### config.mk
export PLATFORM = asap7
export DESIGN_NAME = turn_sequencer
export DESIGN_NICKNAME = d
export VERILOG_FILES = /design/src/rtl/turn_sequencer.sv
export SDC_FILE = /design/constraint.sdc
export NUM_CORES = 1
export LEC_CHECK = 0
export CORE_UTILIZATION = 60
export CORNER = WC
export CTS_BUF_LIST = BUFx2_ASAP7_75t_R
export DETAILED_ROUTE_END_ITERATION = 16
export DONT_BUFFER_PORTS = 1
export PLACE_DENSITY = 0.78
export SLEW_MARGIN = 40
export SYNTH_ARGS = -nofsm -noshare
export SYNTH_HDL_FRONTEND = slang
export SYNTH_SLANG_ARGS = --single-unit
export TNS_END_PERCENT = 10
### constraint.sdc
# times in ps, capacitances in fF
create_clock -name clk -period 800 [get_ports clk]
set_input_delay 80 -clock clk [delete_from_list [all_inputs] [get_ports clk]]
set_output_delay 80 -clock clk [all_outputs]
set_load 1 [all_outputs]
### src/rtl/turn_sequencer.sv
// Tic-tac-toe turn sequencer: debounced buttons, move validation, commit strobe and game state.
// Optional turn timeout is built in when the TURN_TIMEOUT_EN macro is defined.
module turn_sequencer #(
  parameter int unsigned DB_CYCLES = 50000,
  parameter int unsigned DB_W      = 16,
  parameter int unsigned TO_CYCLES = 1000,
  parameter int unsigned TO_W      = 10
) (
  input  logic       clk,
  input  logic       reset_n,
  input  logic       buttonX,
  input  logic       buttonO,
  input  logic [8:0] sel_pos,
  input  logic [8:0] occ_square,
  input  logic [1:0] result,
  output logic       commit,
  output logic       commit_player,
  output logic [8:0] commit_pos,
  output logic       turnX,
  output logic       turnO,
  output logic [7:0] game_st
);

  typedef enum logic [3:0] {
    StStart, StTurnX, StErrX, StCommitX, StCheckX,
    StTurnO, StErrO, StCommitO, StCheckO, StWinX, StWinO, StCats
  } state_e;

  localparam logic [DB_W-1:0] DbLast = DB_W'(DB_CYCLES - 1);

  // Index 0 carries the X button, index 1 the O button.
  logic [1:0]            sync1_q, sync2_q, db_q, db_d, press;
  logic [1:0][DB_W-1:0]  db_cnt_q, db_cnt_d;
  state_e                state_q, state_d;
  logic [8:0]            pos_q, pos_d;
  logic                  press_x, press_o, move_valid, in_x_wait, in_o_wait, timeout;

  always_ff @(posedge clk or negedge reset_n) begin
    if (!reset_n) begin
      sync1_q  <= '0;
      sync2_q  <= '0;
      db_q     <= '0;
      db_cnt_q <= '0;
      state_q  <= StStart;
      pos_q    <= '0;
    end else begin
      sync1_q  <= {buttonO, buttonX};
      sync2_q  <= sync1_q;
      db_q     <= db_d;
      db_cnt_q <= db_cnt_d;
      state_q  <= state_d;
      pos_q    <= pos_d;
    end
  end

  // A level is accepted once it has differed from the debounced value for DB_CYCLES samples.
  always_comb begin
    db_d     = db_q;
    db_cnt_d = db_cnt_q;
    press    = '0;
    for (int i = 0; i < 2; i++) begin
      if (sync2_q[i] == db_q[i]) begin
        db_cnt_d[i] = '0;
      end else if (db_cnt_q[i] == DbLast) begin
        db_d[i]     = sync2_q[i];
        db_cnt_d[i] = '0;
        press[i]    = sync2_q[i];
      end else begin
        db_cnt_d[i] = db_cnt_q[i] + DB_W'(1);
      end
    end
  end

  assign press_x    = press[0];
  assign press_o    = press[1];
  assign move_valid = (sel_pos != '0) && ((sel_pos & (sel_pos - 9'd1)) == '0) &&
                      ((sel_pos & occ_square) == '0);
  assign in_x_wait  = state_q inside {StTurnX, StErrX};
  assign in_o_wait  = state_q inside {StTurnO, StErrO};

`ifdef TURN_TIMEOUT_EN
  localparam logic [TO_W-1:0] ToLast = TO_W'(TO_CYCLES - 1);

  logic [TO_W-1:0] to_q, to_d;

  // Restarts on every entry to a turn and keeps running through the error state.
  assign to_d    = (in_x_wait || in_o_wait) ? to_q + TO_W'(1) : '0;
  assign timeout = (in_x_wait || in_o_wait) && (to_q == ToLast);

  always_ff @(posedge clk or negedge reset_n) begin
    if (!reset_n) begin
      to_q <= '0;
    end else begin
      to_q <= to_d;
    end
  end
`else
  logic unused_to_params;
  assign unused_to_params = ^{TO_CYCLES, TO_W};
  assign timeout          = 1'b0;
`endif

  always_comb begin
    state_d = state_q;
    pos_d   = pos_q;
    unique case (state_q)
      StStart: state_d = StTurnX;
      StTurnX, StErrX: begin
        if (press_x && !press_o && move_valid) begin
          state_d = StCommitX;
          pos_d   = sel_pos;
        end else if (press_x || press_o) begin
          state_d = StErrX;
        end
      end
      StCommitX: state_d = StCheckX;
      StCheckX: begin
        case (result)
          2'd3:    state_d = StWinX;
          2'd1:    state_d = StCats;
          2'd0:    state_d = StTurnO;
          default: state_d = StCheckX;
        endcase
      end
      StTurnO, StErrO: begin
        if (press_o && !press_x && move_valid) begin
          state_d = StCommitO;
          pos_d   = sel_pos;
        end else if (press_x || press_o) begin
          state_d = StErrO;
        end
      end
      StCommitO: state_d = StCheckO;
      StCheckO: begin
        case (result)
          2'd2:    state_d = StWinO;
          2'd1:    state_d = StCats;
          2'd0:    state_d = StTurnX;
          default: state_d = StCheckO;
        endcase
      end
      StWinX, StWinO, StCats: state_d = state_q;
      default: state_d = StStart;
    endcase
    if (timeout) begin
      state_d = in_x_wait ? StWinO : StWinX;
    end
  end

  always_comb begin
    commit        = state_q inside {StCommitX, StCommitO};
    commit_player = (state_q == StCommitX);
    commit_pos    = commit ? pos_q : '0;
    turnX         = in_x_wait;
    turnO         = in_o_wait;
    game_st       = 8'h00;
    case (state_q)
      StErrX, StErrO: game_st = 8'h45;
      StWinX:         game_st = 8'h58;
      StWinO:         game_st = 8'h4F;
      StCats:         game_st = 8'h43;
      default:        game_st = 8'h00;
    endcase
  end

endmodule

==> flow_summary.yaml, run 1 <==
logic_synthesis:
  ys_async_sr_fraction: 1.00
  ys_ff_latch: 51
  synth_comb_area_leader: "simple AND/OR/NAND/NOR gates"
  synth_compound_area_frac: 0.145
  synth_simple_gate_area_frac: 0.299
  synthAdderAreaFrac: 0
  yosysUniqueCellTypes: 36
  avgSynthCellArea_um2: 0.143
  ys_warn_count: 1
  seq_area_frac_synth: 0.458
  synth_top_flop_cell: "DFFASRHQNx1"
  synthTopCellsByArea: "DFFASRHQNx1 46%, AND3x1 8.5%, NAND2x1 5.6%"
  syn-instance-count: 296
  mappedNetlistArea_um2: 42.2
  synth.top_cell.area_share: 0.458
  synth_top_cell_by_area: "DFFASRHQNx1"
  synth_xor_area_frac: 0.0380
timing:
  worstMarginPinSlew_ps: 174
  slew_viol_final: 0
  min_period_ps: 602
  finClkSkew_ps: 11.2
  fmax_mhz: 1660
  tns_ps: 0
  worst_hold_slack_ps: 9.58
  setup_violations: 0
  relSlewSlack: 0.456
  rsz0062_at_grt: "false"
  finalHoldViolations: 0
  fin_crit_sh: 0.752
finish:
  diodes: 0
  final_cells: 421
  nNetsFinal: 386
  syn_to_final_growth_pct: 11.5
  utilization: 0.699
  layout-drive-gt1-share: 0.224
detailed_routing:
  final_antenna_net_count: 0
  m4_length_um: 65
  viasPerCell: 7.00
  routedWlPerCell_um: 1.71
  vias: 2945
  m3_length_um: 358
  wl_m2_um: 262
  wl_um: 719
  first_pass_iters: 4
  drc: 0
  drtIter0Drc: 115
power:
  power.leakage_uw: 0.460
  powerDensity_nw_per_um2: 1440
  ir_drop_mv: 0.659
setup_path:
  cp_common_cell: "OR5x1"
  critPathKind: "reg2reg"
  path_buf_inv: 0
  cp_max_fo: 11
  crit_path_start_kind: "register"
  critPathSlowestCell: "DFFASRHQNx1"
  path_cells: "OR4x2 -> OR5x1 -> OR5x1 -> AO33x2 -> NAND2x2 -> OA21x2"
  cp_slowest_stage_delay_ps: 133
  cp.required_ps: 860
  endpoint_kind: "register"
  cp.arrival_ps: 661
  cp_top_family: "simple AND/OR/NAND/NOR gates"
grt:
  grt_start_max_net_pins: 52
  grt_pass1_vias: 2666
  grt_usage: 0.0815
  gr-total-overflow: 0
  grt_pass1_wl_um: 1170
placement:
  hpwl_um: 521
  port-buffer-count: 0
  placed_cells: 400
  place_congestion: 0.537
floorplanning:
  ios: 45
  rows: 30
  dieHeight_um: 10.4
  die_w_um: 10.4
  core_area_um2: 67.4
  die_area_um2: 108
  start_util: 0.627
clock_network:
  cts_root_buf: "BUFx2"
  worstSkewPairLatency_ps: 86
  clockBufferDepth: 2
  clock_sinks: 51
  cts_tree: "built"
  cts_buffers: 5
  htreeDepth: 2
  cts_setup_buffers: 0
  path_clk_slew_ps: 59
job:
  maxCapViolations: 0
worst_hold_path:
  hold_path_class: "in2reg"
status:
  status: "finished, final reports clean"
-- cells by family (layout without fill, tap and decap cells) --
logic type	after synthesis	after routing
simple gates	135	135
compound gates	56	56
flops	51	51
buf+inv	42	56
xor+xnor	10	10
other cells	2	53
-- routing by layer --
metal  track usage  share of wire
M5          0.0337          0.045
M7               0              0
M4          0.0301          0.090
M2           0.178           0.36
M3           0.159           0.50
M6               0              0
-- through the flow --
step | setup slack, ps | power (uW) | instance area, um^2
global placement | 218 | 43.9 | 45.2
detailed placement | 208 | 44.0 | 45.4
CTS | 201 | 68.1 | 46.9
floorplan | 255 | 43.8 | 44.5
global route | 188 | 70.7 | 47.1
finish | 198 | 67.8 | 47.1
-- flip-flops by register name (all words and copies together), names as in the netlist --
name and cells:
pos_q 9, db_cnt_q 32, sync1_q 2, sync2_q 2, state_q 4, db_q 2
-- power by group --
part	internal, uW	switching [uW]	total, uW
sequential	35.7	1.03	36.8
clock	5.59	17.1	22.7
combinational	3.46	4.54	8.36
-- cell usage after synthesis, types with 2 or more instances --
library cell / count
AND2x2: 10
DFFASRHQNx1: 51
OR4x2: 2
OR2x2: 8
XOR2x2: 9
OR3x1: 16
OR5x1: 6
AND3x1: 41
NAND2x1: 27
OA211x2: 2
AO32x1: 2
OAI21x1: 8
OR4x1: 11
OA21x2: 18
BUFx2: 6
BUFx8: 2
AO22x1: 2
NOR2x1: 6
INVx1: 32
AO21x1: 13
AOI21x1: 6
OR5x2: 2
NOR3x1: 3
-- cell usage in the layout (no fill, tap or decap), types with 9 or more instances in the layout --
cell / instances
XOR2x2: 9
AO21x1: 13
INVx1: 32
AND3x1: 41
OR4x1: 11
DFFASRHQNx1: 51
NAND2x1: 27
OR3x1: 16
BUFx2: 19
AND2x2: 10
TIEHIx1: 51
OA21x2: 18
-- final cells by class --
type / instances / area, um^2
Sequential cell: 51 / 19.3
Fill cell: 366 / 20.3
Timing Repair Buffer: 18 / 1.46
Inverter: 32 / 1.40
Multi-Input combinational cell: 201 / 20.4
Clock buffer: 5 / 0.365
Tie cell: 53 / 2.32
Tap cell: 60 / 1.75
Clock inverter: 1 / 0.0875
-- timing repair --
| item | in CTS | in global routing |
|---|---|---|
| setup endpoints to repair | 0 | 0 |
| endpoints found under the hold margin | 60 | 2 |
| hold buffers | 13 | 2 |
-- worst reg2reg max path, stage by stage (launching register included) --
cell and delay, ps:
DFFASRHQNx1 133, OR4x2 90, OR5x1 87, OR5x1 77, AO33x2 91, NAND2x2 53
OA21x2 48
-- path summary, 6_finish.rpt --
path	end	start	cells past startpoint	slack, ps
setup / recovery	pos_q[8]	db_cnt_q[16]	6	198
setup reg to reg	pos_q[8]	db_cnt_q[16]	6	198
hold reg to reg	sync2_q[1]	sync1_q[1]	1	65
hold / removal	state_q[2]	result[0]	2	10
min in group asynchronous	db_cnt_q[24]	reset_n	2	14
max in group asynchronous	db_cnt_q[14]	reset_n	2	737
(Power assumes the default switching activity.)
==> inputs of run 2 (changes only) <==
--- a/config.mk
+++ b/config.mk
@@ -5,6 +5,7 @@
 export SDC_FILE = /design/constraint.sdc
 export NUM_CORES = 1
 export LEC_CHECK = 0
+export ABC_AREA = 1
 export CORE_UTILIZATION = 60
 export CORNER = WC
 export CTS_BUF_LIST = BUFx2_ASAP7_75t_R
==> constraint.sdc (replaced) <==
# times in ps, capacitances in fF
create_clock -name clk -period 585 [get_ports clk]
set_input_delay 58.5 -clock clk [delete_from_list [all_inputs] [get_ports clk]]
set_output_delay 58.5 -clock clk [all_outputs]
set_load 1 [all_outputs]
==> run 2 against run 1 <==
Final area up 14%. Register-to-register slack got worse by 81 ps. Critical path depth fell by 3. Cell count is 20% higher. Via count increased by 5.9%. Core utilization increased by 0.48 points. Largest cell class unchanged.
==> flow_summary.yaml, run 2 <==
finish:
  most-common-layout-cells: "57 x INVx1, 51 x DFFASRHQNx1, 51 x TIEHIx1, 44 x NAND2x1, 36 x NOR2x1"
  multi_input_area_um2: 24.1
  nNetsFinal: 466
  diodes: 0
  final_common_cell: "INVx1"
  largestRegisters: "db_cnt_q: 32 flops, pos_q: 9 flops, state_q: 4 flops"
  largest_register_ffs: 32
  fillers: 420
  regMostFlops: "db_cnt_q"
  syn_to_final_growth_pct: 13.3
  design_area_um2: 53.8
  seqCellArea_um2: 19.3
  layout-drive-gt1-share: 0.219
logic_synthesis:
  yosysMostFrequentCell: "INVx1"
  mappedNetlistArea_um2: 47.5
  synth_top_flop_cell: "DFFASRHQNx1"
  synth_simple_gate_area_frac: 0.346
  yosys-top-cells-count: "57 x INVx1, 51 x DFFASRHQNx1, 44 x NAND2x1, 36 x NOR2x1"
  syn-instance-count: 361
  synth_xor_area_frac: 0.0101
  seq_area_frac_synth: 0.407
  synth_comb_area_leader: "simple AND/OR/NAND/NOR gates"
  yosysUniqueCellTypes: 36
  ys_ff_latch: 51
  synth_top_cell_by_area: "DFFASRHQNx1"
  synth.top_cell.area_share: 0.407
  synthTopCellsByArea: "DFFASRHQNx1 41%, NAND2x1 8.1%, OAI21x1 7.9%"
  synthAdderAreaFrac: 0
  ys_async_sr_fraction: 1.00
  ys_warn_count: 1
  avgSynthCellArea_um2: 0.132
  synth_compound_area_frac: 0.152
floorplanning:
  rows: 32
  dieHeight_um: 10.9
  die_w_um: 10.9
  die_area_um2: 119
  ios: 45
  core_area_um2: 76.5
  start_util: 0.621
detailed_routing:
  wl_um: 747
  routedWlPerCell_um: 1.47
  final_antenna_net_count: 0
  viasPerCell: 6.15
  first_pass_iters: 4
  drc: 0
  vias: 3119
  drtIter0Drc: 63
placement:
  place_congestion: 0.546
  port-buffer-count: 0
  dp_worst_setup_slack_ps: 129
  placed_area_um2: 51.0
  hpwl_um: 573
timing:
  tns_ps: 0
  min_period_ps: 476
  worstMarginPinSlew_ps: 132
  fin_crit_sh: 0.814
  finClkSkew_ps: 9.37
  setup_violations: 0
  finalHoldViolations: 0
  slew_viol_final: 0
  relSlewSlack: 0.586
  setup_slack_ps: 109
  fmax_mhz: 2100
  rsz0062_at_grt: "false"
clock_network:
  cts_buffers: 5
  cts_setup_buffers: 0
  worstSkewPairLatency_ps: 87
  postCtsHoldBufs: 28
  htreeDepth: 2
  clockBufferDepth: 2
  clock_sinks: 51
  path_clk_slew_ps: 71
  cts_root_buf: "BUFx2"
  cts_tree: "built"
setup_path:
  cp.arrival_ps: 418
  cp_max_fo: 11
  reg2reg_depth: 8
  critPathKind: "reg2out"
  r2r-end: "pos_q[6]"
  rr_startpoint: "state_q[1]"
  critPathCapture: "commit_player"
  crit_path_start_kind: "register"
  rrSetupSlack_ps: 118
  cp.required_ps: 527
  endpoint_kind: "output pin"
  cp-startpoint: "state_q[1]"
power:
  powerDensity_nw_per_um2: 3010
  power.leakage_uw: 0.503
  ir_drop_mv: 1.54
  power_uw: 162
grt:
  grt_start_max_net_pins: 52
  grt_pass1_wl_um: 1290
  grt_pass1_vias: 3022
  grt_usage: 0.0814
  gr-total-overflow: 0
job:
  maxCapViolations: 0
status:
  status: "finished, final reports clean"
worst_hold_path:
  hold_path_class: "in2reg"
==> run 2: cell types whose count changed after synthesis, sizes merged, moves of 13 or more <==
cell	previous run	this run
INV	32	68
NOR2	6	41
OAI21	8	32
NAND2	28	49
OR4	13	0
==> run 2: kinds of logic after synthesis <==
family / after synthesis
AO/OA/AOI/OAI: 65
AND/OR/NAND/NOR: 165
XOR/XNOR: 3
buffers and inverters: 75
flip-flops: 51
other: 2
==> run 2: critical path: stages, from the launching register on <==
cell         delay (ps)
DFFASRHQNx1         149
INVx4                30
AND3x1               92
AND2x2               58
==> run 2: area by class of cell <==
type | count | share of cell area
clock buffers | 5 | 0.00677
tie cells | 53 | 0.0431
inverters | 68 | 0.0599
repair buffers | 30 | 0.0444
well taps | 64 | 0.0347
clock inverters | 3 | 0.00352
multi-input cells | 233 | 0.449
flip-flops and latches | 51 | 0.359
==> run 2: report_power, final <==
| part | switching, uW | internal (uW) |
|---|---|---|
| clock | 25.4 | 8.32 |
| combinational | 40.6 | 25.4 |
| sequential | 7.48 | 54.3 |
==> run 2: worst min-delay path by stage <==
stage	start	endpoint	cells after the start
after floorplan	reset_n	db_cnt_q[0]	0
after global placement	reset_n	db_cnt_q[27]	0
after detailed placement	reset_n	db_cnt_q[28]	0
after CTS	result[0]	state_q[0]	4
after global routing	sel_pos[4]	pos_q[4]	4
final	sel_pos[0]	pos_q[0]	4
==> run 2: layer usage <==
metal | wire length (um) | vias to the layer above | GRT usage | share of wire
M1 | - | 1235 | - | -
M2 | 269 | 1683 | 0.177 | 0.36
M3 | 385 | 170 | 0.170 | 0.52
M4 | 68 | 31 | 0.0281 | 0.091
M5 | 24 | 0 | 0.0215 | 0.032
M6 | 0 | 0 | 0 | 0
M7 | 0 | - | 0 | 0
==> run 2: stage by stage <==
| step | cells | hold WS [ps] | util |
|---|---|---|---|
| after floorplan | 412 | 30.3 | - |
| after global placement | 470 | 31.6 | 0.666 |
| after detailed placement | 470 | 31.3 | 0.666 |
| after CTS | 506 | 0.121 | 0.703 |
| after global routing | 507 | 0.604 | 0.704 |
| final | 507 | 5.72 | 0.704 |
==> inputs of run 3 (changes only) <==
==> constraint.sdc (replaced) <==
# times in ps, capacitances in fF
create_clock -name clk -period 490 [get_ports clk]
set_input_delay 49 -clock clk [delete_from_list [all_inputs] [get_ports clk]]
set_output_delay 49 -clock clk [all_outputs]
set_load 1 [all_outputs]
==> run 3 against run 2 <==
Via count grew 4.2%. Power up 23%. Sequential power grew 11%. Cell count up 4.3%. Critical path depth grew 7. Critical endpoint is now pos_q[1].
==> flow_summary.yaml, run 3 (synthesis gave the netlist of run 2 again) <==
status:
  status: "finished, final reports clean"
finish:
  regMostFlops: "db_cnt_q"
  fillers: 394
  layout-drive-gt1-share: 0.256
  largestRegisters: "db_cnt_q: 32 flops, pos_q: 9 flops, state_q: 4 flops"
  final_common_cell: "INVx1"
  nNetsFinal: 488
  largest_register_ffs: 32
  diodes: 0
  final_cells: 529
  most-common-layout-cells: "57 x INVx1, 51 x DFFASRHQNx1, 51 x TIEHIx1, 50 x BUFx2, 44 x NAND2x1"
  syn_to_final_growth_pct: 17.2
timing:
  slew_viol_final: 0
  fmax_mhz: 2120
  tns_ps: 0
  fin_crit_sh: 0.962
  relSlewSlack: 0.607
  worst_hold_slack_ps: 4.26
  worstMarginPinSlew_ps: 126
  finClkSkew_ps: 10.8
  min_period_ps: 471
  rsz0062_at_grt: "false"
  finalHoldViolations: 0
  setup_violations: 0
detailed_routing:
  vias: 3249
  m3_length_um: 406
  drtIter0Drc: 79
  first_pass_iters: 3
  maxUsedRoutingLayer: "M5"
  wl_um: 779
  m4_length_um: 61
  final_antenna_net_count: 0
  wl_m2_um: 288
  viasPerCell: 6.14
  drc: 0
  routedWlPerCell_um: 1.47
setup_path:
  rr_startpoint: "db_cnt_q[3]"
  cp_common_cell: "OAI21x1"
  cp_top_family: "simple AND/OR/NAND/NOR gates"
  cp_max_fo: 9
  cp.arrival_ps: 533
  path_buf_inv: 2
  crit_path_start_kind: "register"
  cp.required_ps: 552
  critPathKind: "reg2reg"
  reg2reg_depth: 10
  r2r-end: "pos_q[1]"
  rrSetupSlack_ps: 19
  critPathSlowestCell: "DFFASRHQNx1"
  path_cells: "NOR2x1 -> AND2x4 -> NAND3x2 -> NOR2x2 -> NAND2x2 -> AOI21x1 -> BUFx3 -> OAI21x1 -> OAI21x1 -> BUFx2"
  cp_slowest_stage_delay_ps: 123
  endpoint_kind: "register"
floorplanning:
  rows: 32
  ios: 45
  die_w_um: 10.9
  core_area_um2: 76.5
  die_area_um2: 119
  start_util: 0.621
  dieHeight_um: 10.9
clock_network:
  cts_root_buf: "BUFx2"
  cts_tree: "built"
  path_clk_slew_ps: 75
  cts_buffers: 5
  clockBufferDepth: 2
  clock_sinks: 51
  htreeDepth: 2
  worstSkewPairLatency_ps: 88
placement:
  place_congestion: 0.534
  port-buffer-count: 0
  placed_cells: 474
  hpwl_um: 572
grt:
  grt_usage: 0.0835
  grt_pass1_vias: 3040
  gr-total-overflow: 0
  grt_pass1_wl_um: 1350
  grt_start_max_net_pins: 52
job:
  maxCapViolations: 0
worst_hold_path:
  hold_path_class: "in2async"
power:
  power.leakage_uw: 0.544
  ir_drop_mv: 1.56
  powerDensity_nw_per_um2: 3580
run 3: changes by cell type in the layout (fill, tap and decap cells not counted):
cell    before  now
BUFx3        0    3
BUFx6f       0    2
BUFx2       33   50
INVx4        1    2
INVx2       10    8
INVx3        2    3
run 3: layout make-up:
| class | count | area, um^2 | area share |
|---|---|---|---|
| Sequential cell | 51 | 19.3 | 0.347 |
| Timing Repair Buffer | 52 | 4.18 | 0.0752 |
| Multi-Input combinational cell | 233 | 24.1 | 0.434 |
| Tap cell | 64 | 1.87 | 0.0335 |
| Clock buffer | 5 | 0.365 | 0.00655 |
| Clock inverter | 3 | 0.233 | 0.00419 |
| Inverter | 68 | 3.22 | 0.0579 |
| Tie cell | 53 | 2.32 | 0.0416 |
run 3: what timing repair did:
item | 4_1_cts | 5_1_grt
hold endpoints to repair | 64 | 1
endpoints found under the setup margin | 0 | 5
setup buffers | 0 | 10
hold buffers | 36 | 1
run 3: worst register-to-register path: cells and delay by family (launching register included):
family | cells | stage delay (ps)
compound gates | 3 | 81
buf+inv | 2 | 91
simple gates | 5 | 150
flops | 1 | 123
run 3: power breakdown:
part | total (uW) | leakage, uW | switching [uW] | internal (uW)
registers | 68.8 | 0.0978 | 3.89 | 64.8
clock network | 41.8 | 0.00825 | 31.1 | 10.7
logic | 88.7 | 0.438 | 54.3 | 34.0
total | 199 | 0.544 | 89.3 | 109
run 3: metal layers:
layer | GRT usage | vias to the layer above
M1 | - | 1279
M2 | 0.186 | 1778
M3 | 0.172 | 163
M4 | 0.0274 | 29
M5 | 0.0208 | 0
M6 | 0 | 0
M7 | 0 | -
run 3: per-stage QoR:
step / power [uW] / utilization / setup WS (ps) / area (um^2)
2_1_floorplan: 146 / - / 70.8 / 49.7
4_1_cts: 197 / 0.715 / 5.03 / 54.7
5_1_grt: 209 / 0.728 / 0.608 / 55.7
3_5_place_dp: 151 / 0.670 / 42.8 / 51.3
3_3_place_gp: 150 / 0.670 / 50.5 / 51.3
6_report: 199 / 0.728 / 18.7 / 55.7
run 3: worst max path at each step:
stage	start	to	cells after the start
4_1_cts	state_q[1]	pos_q[3]	10
6_report	db_cnt_q[3]	pos_q[1]	10
3_3_place_gp	state_q[1]	pos_q[3]	9
2_1_floorplan	db_cnt_q[18]	db_cnt_q[30]	9
3_5_place_dp	state_q[1]	pos_q[0]	9
5_1_grt	db_cnt_q[9]	pos_q[1]	11
